## config.mk

```make
export PLATFORM = asap7
export DESIGN_NAME = snes_reader_flat
export DESIGN_NICKNAME = d
export VERILOG_FILES = /design/src/rtl/snes_reader_if.sv /design/src/rtl/snes_reader.sv /design/src/flat_wrapper.sv
export SDC_FILE = /design/constraint.sdc
export NUM_CORES = 1
export LEC_CHECK = 0
export BUFFER_PORTS_ARGS = -buffer_cell BUFx3_ASAP7_75t_R
export CORE_MARGIN = 2
export CORE_UTILIZATION = 65
export CORNER = TC
export CTS_CLUSTER_DIAMETER = 15
export DETAILED_ROUTE_END_ITERATION = 8
export MAX_ROUTING_LAYER = M5
export PLACE_DENSITY = 0.95
export SYNTH_ARGS = -nofsm -noshare
export SYNTH_HDL_FRONTEND = slang
export SYNTH_SLANG_ARGS = --single-unit
```

## constraint.sdc

```tcl
# times in ps, capacitances in fF
create_clock -name clk -period 550 [get_ports clk]
set_input_delay 110 -clock clk [delete_from_list [all_inputs] [get_ports clk]]
set_output_delay 110 -clock clk [all_outputs]
set_load 3 [all_outputs]
```

## src/rtl/snes_reader_if.sv

```systemverilog
// Controller-side and CPU-side signals of one SNES poller.
// master = poller (drives latch/clock and the published word), slave = controller/consumer side.
interface snes_reader_if;
    logic        snes_serial;
    logic        snes_latch;
    logic        snes_clk;
    logic [11:0] snes_data;
    logic        data_valid;

    modport master (
        input  snes_serial,
        output snes_latch,
        output snes_clk,
        output snes_data,
        output data_valid
    );

    modport slave (
        output snes_serial,
        input  snes_latch,
        input  snes_clk,
        input  snes_data,
        input  data_valid
    );
endinterface

```

## src/rtl/snes_reader.sv

```systemverilog
// Polls one SNES controller: generates latch/clock, shifts in 16 bits and
// republishes the 12 button bits (1 = pressed) once per poll period.
//
// state      | meaning
// -----------+-----------------------------------------------------------
// S_IDLE     | waiting for the poll counter to wrap to 0
// S_LATCH    | snes_latch high for 2*CLK_DIV cycles
// S_CLK_LOW  | snes_clk low for CLK_DIV cycles, sample on last cycle
// S_CLK_HIGH | snes_clk high for CLK_DIV cycles, advance bit index
// S_DONE     | one cycle: publish inverted capture, pulse data_valid
module snes_reader #(
    parameter int CLK_DIV     = 300,
    parameter int POLL_CYCLES = 833333
) (
    input  logic          clk,
    input  logic          reset,
    snes_reader_if.master bus
);
    localparam logic [2:0] S_IDLE     = 3'd0;
    localparam logic [2:0] S_LATCH    = 3'd1;
    localparam logic [2:0] S_CLK_LOW  = 3'd2;
    localparam logic [2:0] S_CLK_HIGH = 3'd3;
    localparam logic [2:0] S_DONE     = 3'd4;

    localparam int TW = $clog2(2 * CLK_DIV);
    localparam int PW = $clog2(POLL_CYCLES);
    localparam logic [TW-1:0] LATCH_LOAD = TW'(2 * CLK_DIV - 1);
    localparam logic [TW-1:0] HALF_LOAD  = TW'(CLK_DIV - 1);
    localparam logic [PW-1:0] POLL_LAST  = PW'(POLL_CYCLES - 1);

    logic [2:0]    state;
    logic [TW-1:0] timer;
    logic [PW-1:0] poll_cnt;
    logic [3:0]    bit_idx;
    logic [15:0]   shift_q;
    logic [1:0]    sync_q;
    logic          serial_s;
    logic          latch_q;
    logic          sclk_q;
    logic [11:0]   data_q;
    logic          valid_q;

    assign serial_s       = sync_q[1];
    assign bus.snes_latch = latch_q;
    assign bus.snes_clk   = sclk_q;
    assign bus.snes_data  = data_q;
    assign bus.data_valid = valid_q;

    // Pin is idle-high, so the synchronizer comes out of reset as "released".
    always_ff @(posedge clk or posedge reset) begin
        if (reset) begin
            sync_q <= 2'b11;
        end else begin
            sync_q <= {sync_q[0], bus.snes_serial};
        end
    end

    always_ff @(posedge clk or posedge reset) begin
        if (reset) begin
            poll_cnt <= '0;
        end else if (poll_cnt == POLL_LAST) begin
            poll_cnt <= '0;
        end else begin
            poll_cnt <= poll_cnt + 1'b1;
        end
    end

    always_ff @(posedge clk or posedge reset) begin
        if (reset) begin
            state   <= S_IDLE;
            timer   <= '0;
            bit_idx <= '0;
            shift_q <= '0;
            latch_q <= 1'b0;
            sclk_q  <= 1'b1;
            data_q  <= '0;
            valid_q <= 1'b0;
        end else begin
            valid_q <= 1'b0;
            case (state)
                S_IDLE: begin
                    if (poll_cnt == '0) begin
                        state   <= S_LATCH;
                        latch_q <= 1'b1;
                        timer   <= LATCH_LOAD;
                    end
                end
                S_LATCH: begin
                    if (timer == '0) begin
                        state   <= S_CLK_LOW;
                        latch_q <= 1'b0;
                        sclk_q  <= 1'b0;
                        timer   <= HALF_LOAD;
                        bit_idx <= '0;
                    end else begin
                        timer <= timer - 1'b1;
                    end
                end
                S_CLK_LOW: begin
                    if (timer == '0) begin
                        shift_q[bit_idx] <= serial_s;
                        state            <= S_CLK_HIGH;
                        sclk_q           <= 1'b1;
                        timer            <= HALF_LOAD;
                    end else begin
                        timer <= timer - 1'b1;
                    end
                end
                S_CLK_HIGH: begin
                    if (timer == '0) begin
                        if (bit_idx == 4'd15) begin
                            state   <= S_DONE;
                            data_q  <= ~shift_q[11:0];
                            valid_q <= 1'b1;
                        end else begin
                            state   <= S_CLK_LOW;
                            sclk_q  <= 1'b0;
                            timer   <= HALF_LOAD;
                            bit_idx <= bit_idx + 1'b1;
                        end
                    end else begin
                        timer <= timer - 1'b1;
                    end
                end
                S_DONE: begin
                    state <= S_IDLE;
                end
                default: begin
                    state <= S_IDLE;
                end
            endcase
        end
    end
endmodule

```

## src/flat_wrapper.sv

```systemverilog
// flat-port wrapper written by rule: the top's interface ports become plain ports
module snes_reader_flat 
#(
    parameter int CLK_DIV     = 300,
    parameter int POLL_CYCLES = 833333
)
  (clk, reset, bus_snes_serial, bus_snes_latch, bus_snes_clk, bus_snes_data, bus_data_valid);
  snes_reader_if bus_i ();
  input  logic clk;
  input  logic reset;
  input wire logic [$bits(bus_i.snes_serial)-1:0] bus_snes_serial;
  output wire logic [$bits(bus_i.snes_latch)-1:0] bus_snes_latch;
  output wire logic [$bits(bus_i.snes_clk)-1:0] bus_snes_clk;
  output wire logic [$bits(bus_i.snes_data)-1:0] bus_snes_data;
  output wire logic [$bits(bus_i.data_valid)-1:0] bus_data_valid;
  assign bus_i.snes_serial = bus_snes_serial;
  assign bus_snes_latch = bus_i.snes_latch;
  assign bus_snes_clk = bus_i.snes_clk;
  assign bus_snes_data = bus_i.snes_data;
  assign bus_data_valid = bus_i.data_valid;
  snes_reader #(.CLK_DIV(CLK_DIV), .POLL_CYCLES(POLL_CYCLES)) u_core (.clk(clk), .reset(reset), .bus(bus_i));
endmodule
```

==> flow_summary.ini, run 1 <==
[status]
status = finished clean

[synthesis]
syn_area_sq_um = 49.8
ys_seq_area_frac = 0.503
synth-seq-cells = 66
synthCells = 327
syn_area_per_cell_sq_um = 0.152
synth_cell_type_count = 32
synthesis.yosys.warnings = 1

[cells_and_area]
drive_above_1_share = 0.221
n_antenna_cell = 0
fin_cells = 470
final_nets = 406
area.growth.synth_to_final_pct = 12.4

[placed_design]
numPortBuffers = 17
place_inst = 454
dp_hpwl_microns = 632
routabilityCongestion = 0.643

[worst_setup_path]
startpoint_type = register
cp_cell_sequence = OR4x1 -> OR4x1 -> OR2x6 -> NAND2x2 -> AO221x2
cp.arrival_ps = 437
cp_max_fo = 18
cpLargestDelayFamily = simple AND/OR/NAND/NOR gates
timing.reg2reg.setup_slack_ps = 160
cp_common_cell = OR4x1
worstSetupPathType = register to register
ff2ff_path_depth = 5
worst-endpoint-required_ps = 597
cp-end-kind = register
crit_path_max_incr_delay_ps = 105
slowest_stage = DFFASRHQNx1
cp.depth = 5
path_buf_inv = 0

[power_and_ir_drop]
p_leak_nw = 42.5
powerDensity_nw_per_um2 = 3210
ir_worst_vdd_mv = 1.32

[die]
dieArea_sq_um = 163
die_x_microns = 12.7
rows = 31
start_util = 0.684
die_y_microns = 12.7
io_pins = 18
core_area_sq_um = 72.8

[timing]
rsz0062_at_grt = false
slew_violations = 0
finClkSkew_ps = 6.10
slew_headroom = 0.362
achievable-frequency_mhz = 2560
timing.final.crit_share = 0.710
fin_tns_setup_ps = 0
worst_pin_slew_ps = 204
final_hold_viol_count = 0
period_needed_ps = 390
setup_viol = 0

[route]
drc_errors = 0
wl_m4_microns = 109
m2_length_microns = 312
finalWirelength_microns = 868
ant_nets = 0
wl_m3_microns = 430
routedWlPerCell_microns = 1.85
dr.pass1.iters = 4
vias = 3385
drt-initial-drc-count = 181
via_per_inst = 7.20

[clock_network]
cts_resized = 0
cts_made_buffers = 9
post_cts.repair.setup_buffers = 0
clock_latency_ps = 65
cts_buffer_depth = 2
path_clk_slew_ps = 35
ctsHoldBuffers = 0
cts_sinks = 66
root_buffer = BUFx2
htree_levels = 3
cts_tree = done

[min_path]
whs_path_depth = 1
hp-class = primary input to register

[global_route]
grt_overflow_total = 0
grt_pass1_vias = 3042
track_usage = 0.0871
grt_max_degree = 35
grt_pass1_wl_mm = 1.46

[job]
max_cap_viol_count = 0
[worst register-to-register path, stage by stage, from the launching register on]
cell         delay (ps)
DFFASRHQNx1         105
OR4x1                55
OR4x1                87
OR2x6                55
NAND2x2              31
AO221x2              40
[registers in the layout, summed over array words and instances, names as in the netlist, 2 cells and up]
signal                cells
u_core.poll_cnt          20
u_core.bus.snes_data     12
u_core.shift_q           12
u_core.timer             10
u_core.bit_idx            4
u_core.state              3
u_core.sync_q             2
[kinds of logic after synthesis]
logic type                count (synthesis)  share of synthesized area
AOI/OAI and AO/OA                        56                      0.128
xor gates and xnor gates                  8                     0.0258
buffers and inverters                    52                     0.0609
DFF                                      66                      0.503
other                                     1                   0.000879
and+or+nand+nor                         144                      0.281
[path summary, 6_finish.rpt]
kind / start / endpoint
min in group asynchronous: reset / u_core.bit_idx[0]
min reg2reg: u_core.sync_q[0] / u_core.sync_q[1]
max reg2reg: u_core.bit_idx[1] / u_core.timer[3]
min: bus_snes_serial / u_core.sync_q[0]
max in group asynchronous: reset / u_core.timer[5]
max: u_core.bit_idx[1] / u_core.timer[3]
[area by class of cell]
cell class,instances,area (sq um)
inverters,34,1.50
flip-flops and latches,66,25.0
tie cells,66,2.89
clock inverters,5,0.437
clock buffers,11,1.04
multi-input cells,208,21.7
fillers,328,16.8
well taps,62,1.81
repair buffers,18,1.57
[metrics by stage]
stage	cell area [sq um]	util	hold slack (ps)	power, mW	setup WS, ps
floorplan	52.6	-	46.6	0.0928	184
global placement	54.5	0.748	48.1	0.0936	180
detailed placement	54.5	0.748	49.0	0.0936	174
CTS	55.9	0.769	36.9	0.179	164
global route	55.9	0.769	30.0	0.185	151
finish	55.9	0.769	38.2	0.180	160
[power breakdown]
part / switching, mW / leakage, nW / total [mW] / internal [mW]
sequential: 0.000466 / 10.0 / 0.0841 / 0.0836
clock: 0.0544 / 1.67 / 0.0891 / 0.0347
combinational: 0.00608 / 30.8 / 0.00657 / 0.000458
total: 0.0609 / 42.5 / 0.180 / 0.119
[layout by cell type (no fill, tap or decap), drive strengths merged, types with 5 or more instances in the layout]
cell type and instances:
NOR2 16, AND2 9, OA21 25, BUF 29, OR2 5, OR3 24
AND4 16, DFFASRHQN 66, NAND2 16, INV 39, OR4 17, XOR2 7
AND5 7, OAI22 7, AND3 31, AOI21 8, TIEHI 66
[metal layers]
layer / vias up / GRT usage / part of all wire
M7: - / - / 0
M6: 0 / - / 0
M5: 0 / 0.0161 / 0.018
M4: 19 / 0.0208 / 0.13
M3: 268 / 0.127 / 0.50
M2: 1862 / 0.164 / 0.36
M1: 1236 / - / -
[cell usage after synthesis]
cell	number	area, sq um
AND2x2	9	0.787
AND3x1	31	2.71
AND4x1	16	1.63
AND5x1	5	0.583
AND5x2	2	0.583
AO21x1	4	0.350
AO221x2	1	0.160
AO22x2	1	0.146
AO32x1	2	0.233
AOI211x1	1	0.175
AOI21x1	8	0.933
BUFx2	14	1.02
BUFx3	1	0.0875
BUFx6f	3	0.437
DFFASRHQNx1	66	25.0
INVx1	34	1.49
NAND2x1	15	1.31
NAND2x2	1	0.146
NAND3x1	2	0.321
NOR2x1	16	1.40
NOR3x1	1	0.160
OA211x2	3	0.350
OA21x2	25	2.55
OAI21x1	4	0.467
OAI22x1	7	1.02
OR2x2	4	0.350
OR2x6	1	0.175
OR3x1	24	2.10
OR4x1	17	1.74
TIEHIx1	1	0.0437
XNOR2x2	1	0.160
XOR2x2	7	1.12
(Power assumes the default switching activity.)
==> inputs of run 2 (changes only) <==
Settings changed: CORE_UTILIZATION 65 to 55, PLACE_DENSITY 0.95 to 0.89.
Clock period 550 ps to 350 ps, I/O delays scaled along.
==> flow_summary.ini, run 2 (synthesis gave the netlist of run 1 again) <==
[worst_setup_path]
timing.reg2reg.setup_slack_ps = 24
worstReg2RegStart = u_core.poll_cnt[0]
worst-endpoint-required_ps = 399
cp_max_fo = 6
ff2ff_path_depth = 5
startpoint_type = register
r2r_end = u_core.poll_cnt[17]
cp.arrival_ps = 375
cp-end-kind = register
worstSetupPathType = register to register

[min_path]
whs_path_depth = 2
hp-start = bus_snes_serial
hp-class = primary input to register
min_to = u_core.sync_q[0]

[clock_network]
cts_resized = 0
htree_levels = 3
cts_tree = done
path_clk_slew_ps = 38
cts_buffer_depth = 2
clock_latency_ps = 65
cts_made_buffers = 9
cts_sinks = 66
post_cts.repair.setup_buffers = 0
ctsHoldBuffers = 1
root_buffer = BUFx2

[placed_design]
dp_hpwl_microns = 656
place_inst = 472
numPortBuffers = 17
routabilityCongestion = 0.635

[global_route]
grt_overflow_total = 0
track_usage = 0.0776
grt_pass1_vias = 3097
grt_pass1_wl_mm = 1.45
grt_max_degree = 29

[route]
routedWlPerCell_microns = 1.77
drt-initial-drc-count = 103
ant_nets = 0
finalWirelength_microns = 867
vias = 3409
dr.pass1.iters = 4
drc_errors = 0
via_per_inst = 6.97

[power_and_ir_drop]
p_switching_mw = 0.0960
p_int_mw = 0.187
comb_power_share = 0.038
clockPowerShare = 0.495
p_leak_nw = 44.9
seqPwrFrac = 0.467
ir_worst_vdd_mv = 1.77
powerDensity_nw_per_um2 = 4950
p_sw_frac = 0.339

[die]
dieArea_sq_um = 183
die_x_microns = 13.5
rows = 34
core_area_sq_um = 86.8
die_y_microns = 13.5
io_pins = 18
start_util = 0.574

[status]
status = finished clean

[cells_and_area]
most-common-layout-cells = 66 x DFFASRHQNx1, 66 x TIEHIx1, 33 x INVx1
largest_register_ff_count = 20
n_antenna_cell = 0
final_nets = 419
fin_cells = 489
regMostFlops = u_core.poll_cnt
drive_above_1_share = 0.245
area.growth.synth_to_final_pct = 15.0

[timing]
finClkSkew_ps = 7.71
timing.final.crit_share = 0.931
rsz0062_at_grt = false
final_hold_viol_count = 0
achievable-frequency_mhz = 3070
period_needed_ps = 326
slew_violations = 0
slew_headroom = 0.586
worst_pin_slew_ps = 132
setup_viol = 0
fin_tns_setup_ps = 0

[job]
max_cap_viol_count = 0
==> run 2: cell count changes in the layout (fill, tap and decap cells not counted) <==
cell	change
INVx3	-1
BUFx2	+1
INVx6	-1
INVx5	+1
BUFx3	+12
INVx4	+1
==> run 2: through the flow <==
stage	power [mW]	utilization	instance area (sq um)	setup slack (ps)	hold slack, ps
2_1_floorplan	0.146	-	52.6	23.8	46.6
6_report	0.283	0.660	57.2	24.2	14.0
3_5_place_dp	0.148	0.642	55.7	32.4	47.4
4_1_cts	0.283	0.660	57.2	26.4	13.2
5_1_grt	0.291	0.660	57.2	18.1	8.11
3_3_place_gp	0.147	0.642	55.7	39.5	47.2
==> run 2: power by group through the flow <==
stage,registers [mW],logic [mW],clock network [mW]
5_1_grt,0.132,0.0120,0.147
3_5_place_dp,0.137,0.0104,0
4_1_cts,0.132,0.0106,0.140
2_1_floorplan,0.137,0.00915,0
6_report,0.132,0.0109,0.140
3_3_place_gp,0.137,0.0103,0
==> run 2: critical path, cell delays in order, from the launching register on <==
cell	delay, ps
DFFASRHQNx1	87
OR4x1	60
OR4x1	49
OR2x2	36
OR4x1	43
XOR2x2	35
==> run 2: metal layers <==
metal  GRT usage  up-vias  routed length [microns]
M1             -     1262                        -
M2         0.129     1915                      311
M3         0.128      206                      461
M4        0.0149       26                       78
M5        0.0166        0                       15
M6             -        0                        0
M7             -        -                        0
==> run 2: layout make-up <==
cell class,count,area [sq um]
fill,413,29.5
clock inverter,5,0.437
timing repair buffer,31,2.70
sequential,66,25.0
inverter,34,1.50
tie,66,2.89
tap,68,1.98
clock buffer,11,1.04
multi-input combinational,208,21.7
==> run 2: how the worst max path moves through the flow <==
stage	from	to	slack, ps	cells after the start
CTS	u_core.poll_cnt[0]	u_core.poll_cnt[17]	26	5
detailed placement	u_core.poll_cnt[0]	u_core.poll_cnt[17]	32	5
global placement	u_core.poll_cnt[0]	u_core.poll_cnt[17]	39	5
floorplan	reset	u_core.bus.snes_clk	24	1
finish	u_core.poll_cnt[0]	u_core.poll_cnt[17]	24	5
global route	u_core.state[2]	u_core.bus.snes_data[0]	18	5
==> inputs of run 3 (changes only) <==
Settings changed: REMOVE_ABC_BUFFERS set to 1.
==> flow_summary.ini, run 3 (synthesis gave the netlist of run 1 again) <==
[timing]
rsz0062_at_grt = false
whs_ps = 17.7
final_hold_viol_count = 0
timing.final.crit_share = 0.930
finClkSkew_ps = 6.63
achievable-frequency_mhz = 3070
period_needed_ps = 326
slew_violations = 0
worst_pin_slew_ps = 126
setup_viol = 0
slew_headroom = 0.606

[worst_setup_path]
worst-endpoint-required_ps = 396
cp_cell_sequence = OR4x1 -> OR4x1 -> OR2x2 -> OR4x1 -> XOR2x2
cp_max_fo = 6
worstSetupPathType = register to register
cp-end-kind = register
cpLargestDelayFamily = simple AND/OR/NAND/NOR gates
cp_common_cell = OR4x1
slowest_stage = DFFASRHQNx1
path_buf_inv = 0
crit_path_max_incr_delay_ps = 82
startpoint_type = register
cp.arrival_ps = 372

[clock_network]
post_cts.repair.setup_buffers = 0
cts_buffer_depth = 2
path_clk_slew_ps = 34
htree_levels = 3
cts_made_buffers = 9
clock_latency_ps = 64
cts_sinks = 66
cts_tree = done
root_buffer = BUFx2
cts_resized = 0

[route]
finalWirelength_microns = 854
drt-initial-drc-count = 76
m2_length_microns = 310
vias = 3343
ant_nets = 0
via_per_inst = 6.81
wl_m4_microns = 76
routedWlPerCell_microns = 1.74
dr.pass1.iters = 4
drc_errors = 0
wl_m3_microns = 452

[placed_design]
placed_area_sq_um = 55.9
dp_hpwl_microns = 640
routabilityCongestion = 0.626
numPortBuffers = 17

[global_route]
grt_pass1_wl_mm = 1.43
grt_pass1_vias = 3042
track_usage = 0.0761
grt_max_degree = 29
grt_overflow_total = 0

[die]
dieArea_sq_um = 183
io_pins = 18
die_y_microns = 13.5
rows = 34
core_area_sq_um = 86.8
die_x_microns = 13.5
start_util = 0.574

[cells_and_area]
area.growth.synth_to_final_pct = 15.4
largest_register_ff_count = 20
final_nets = 421
drive_above_1_share = 0.248
fill_cells = 431
finalInstanceArea_sq_um = 57.4
n_antenna_cell = 0
most-common-layout-cells = 66 x DFFASRHQNx1, 66 x TIEHIx1, 33 x INVx1
regMostFlops = u_core.poll_cnt
final_core_util = 0.662

[job]
max_cap_viol_count = 0

[min_path]
hp-class = primary input to register

[power_and_ir_drop]
powerDensity_nw_per_um2 = 4910
ir_worst_vdd_mv = 2.76
p_leak_nw = 45.3

[status]
status = finished clean
run 3: cell count changes in the layout (fill, tap and decap cells not counted):
| cell | change |
|---|---|
| INVx5 | -1 |
| INVx4 | +2 |
| BUFx3 | +2 |
| INVx3 | -1 |
run 3: final cells by class:
class | count | area (sq um) | area share
multi-input cells | 208 | 21.7 | 0.377
inverters | 34 | 1.50 | 0.0262
clock buffers | 11 | 1.04 | 0.0180
repair buffers | 33 | 2.87 | 0.0500
well taps | 68 | 1.98 | 0.0345
clock inverters | 5 | 0.437 | 0.00762
flip-flops and latches | 66 | 25.0 | 0.436
tie cells | 66 | 2.89 | 0.0503
run 3: through the flow:
step                      total power, mW  instances  setup slack, ps  TNS, ps
after floorplan                     0.146        374            -2.64    -2.64
after global placement              0.148        474             42.2        0
after detailed placement            0.148        474             34.3        0
after CTS                           0.283        491             27.3        0
after global routing                0.292        491             18.4        0
final                               0.282        491             24.3        0
run 3: what timing repair did:
action                                 CTS  global route
hold buffers                             1             0
endpoints found under the hold margin    1             0
setup endpoints to repair                0             0
run 3: layer usage:
metal  vias up  part of all wire  GRT usage
M7           -                 0          -
M6           0                 0          -
M5           0             0.018     0.0136
M4          17             0.089     0.0170
M3         191              0.53      0.122
M2        1869              0.36      0.131
M1        1266                 -          -
run 3: final timing paths:
check	startpoint	to	slack (ps)	cells after the start
worst max register to register	u_core.poll_cnt[1]	u_core.poll_cnt[17]	24	5
worst min-delay path	bus_snes_serial	u_core.sync_q[0]	18	2
worst max-delay path	u_core.poll_cnt[1]	u_core.poll_cnt[17]	24	5
max in group asynchronous	reset	u_core.poll_cnt[3]	233	3
worst min register to register	u_core.sync_q[0]	u_core.sync_q[1]	45	1
min in group asynchronous	reset	u_core.bus.snes_data[6]	21	2
run 3: worst register-to-register path, delay by kind of cell (launching register included):
kind | cells | stage delay, ps
xor gates and xnor gates | 1 | 36
DFF | 1 | 82
and+or+nand+nor | 4 | 192
run 3: where the power goes:
group          switching [mW]  internal (mW)
clock network          0.0845         0.0542
logic                 0.00973        0.00130
registers            0.000718          0.131
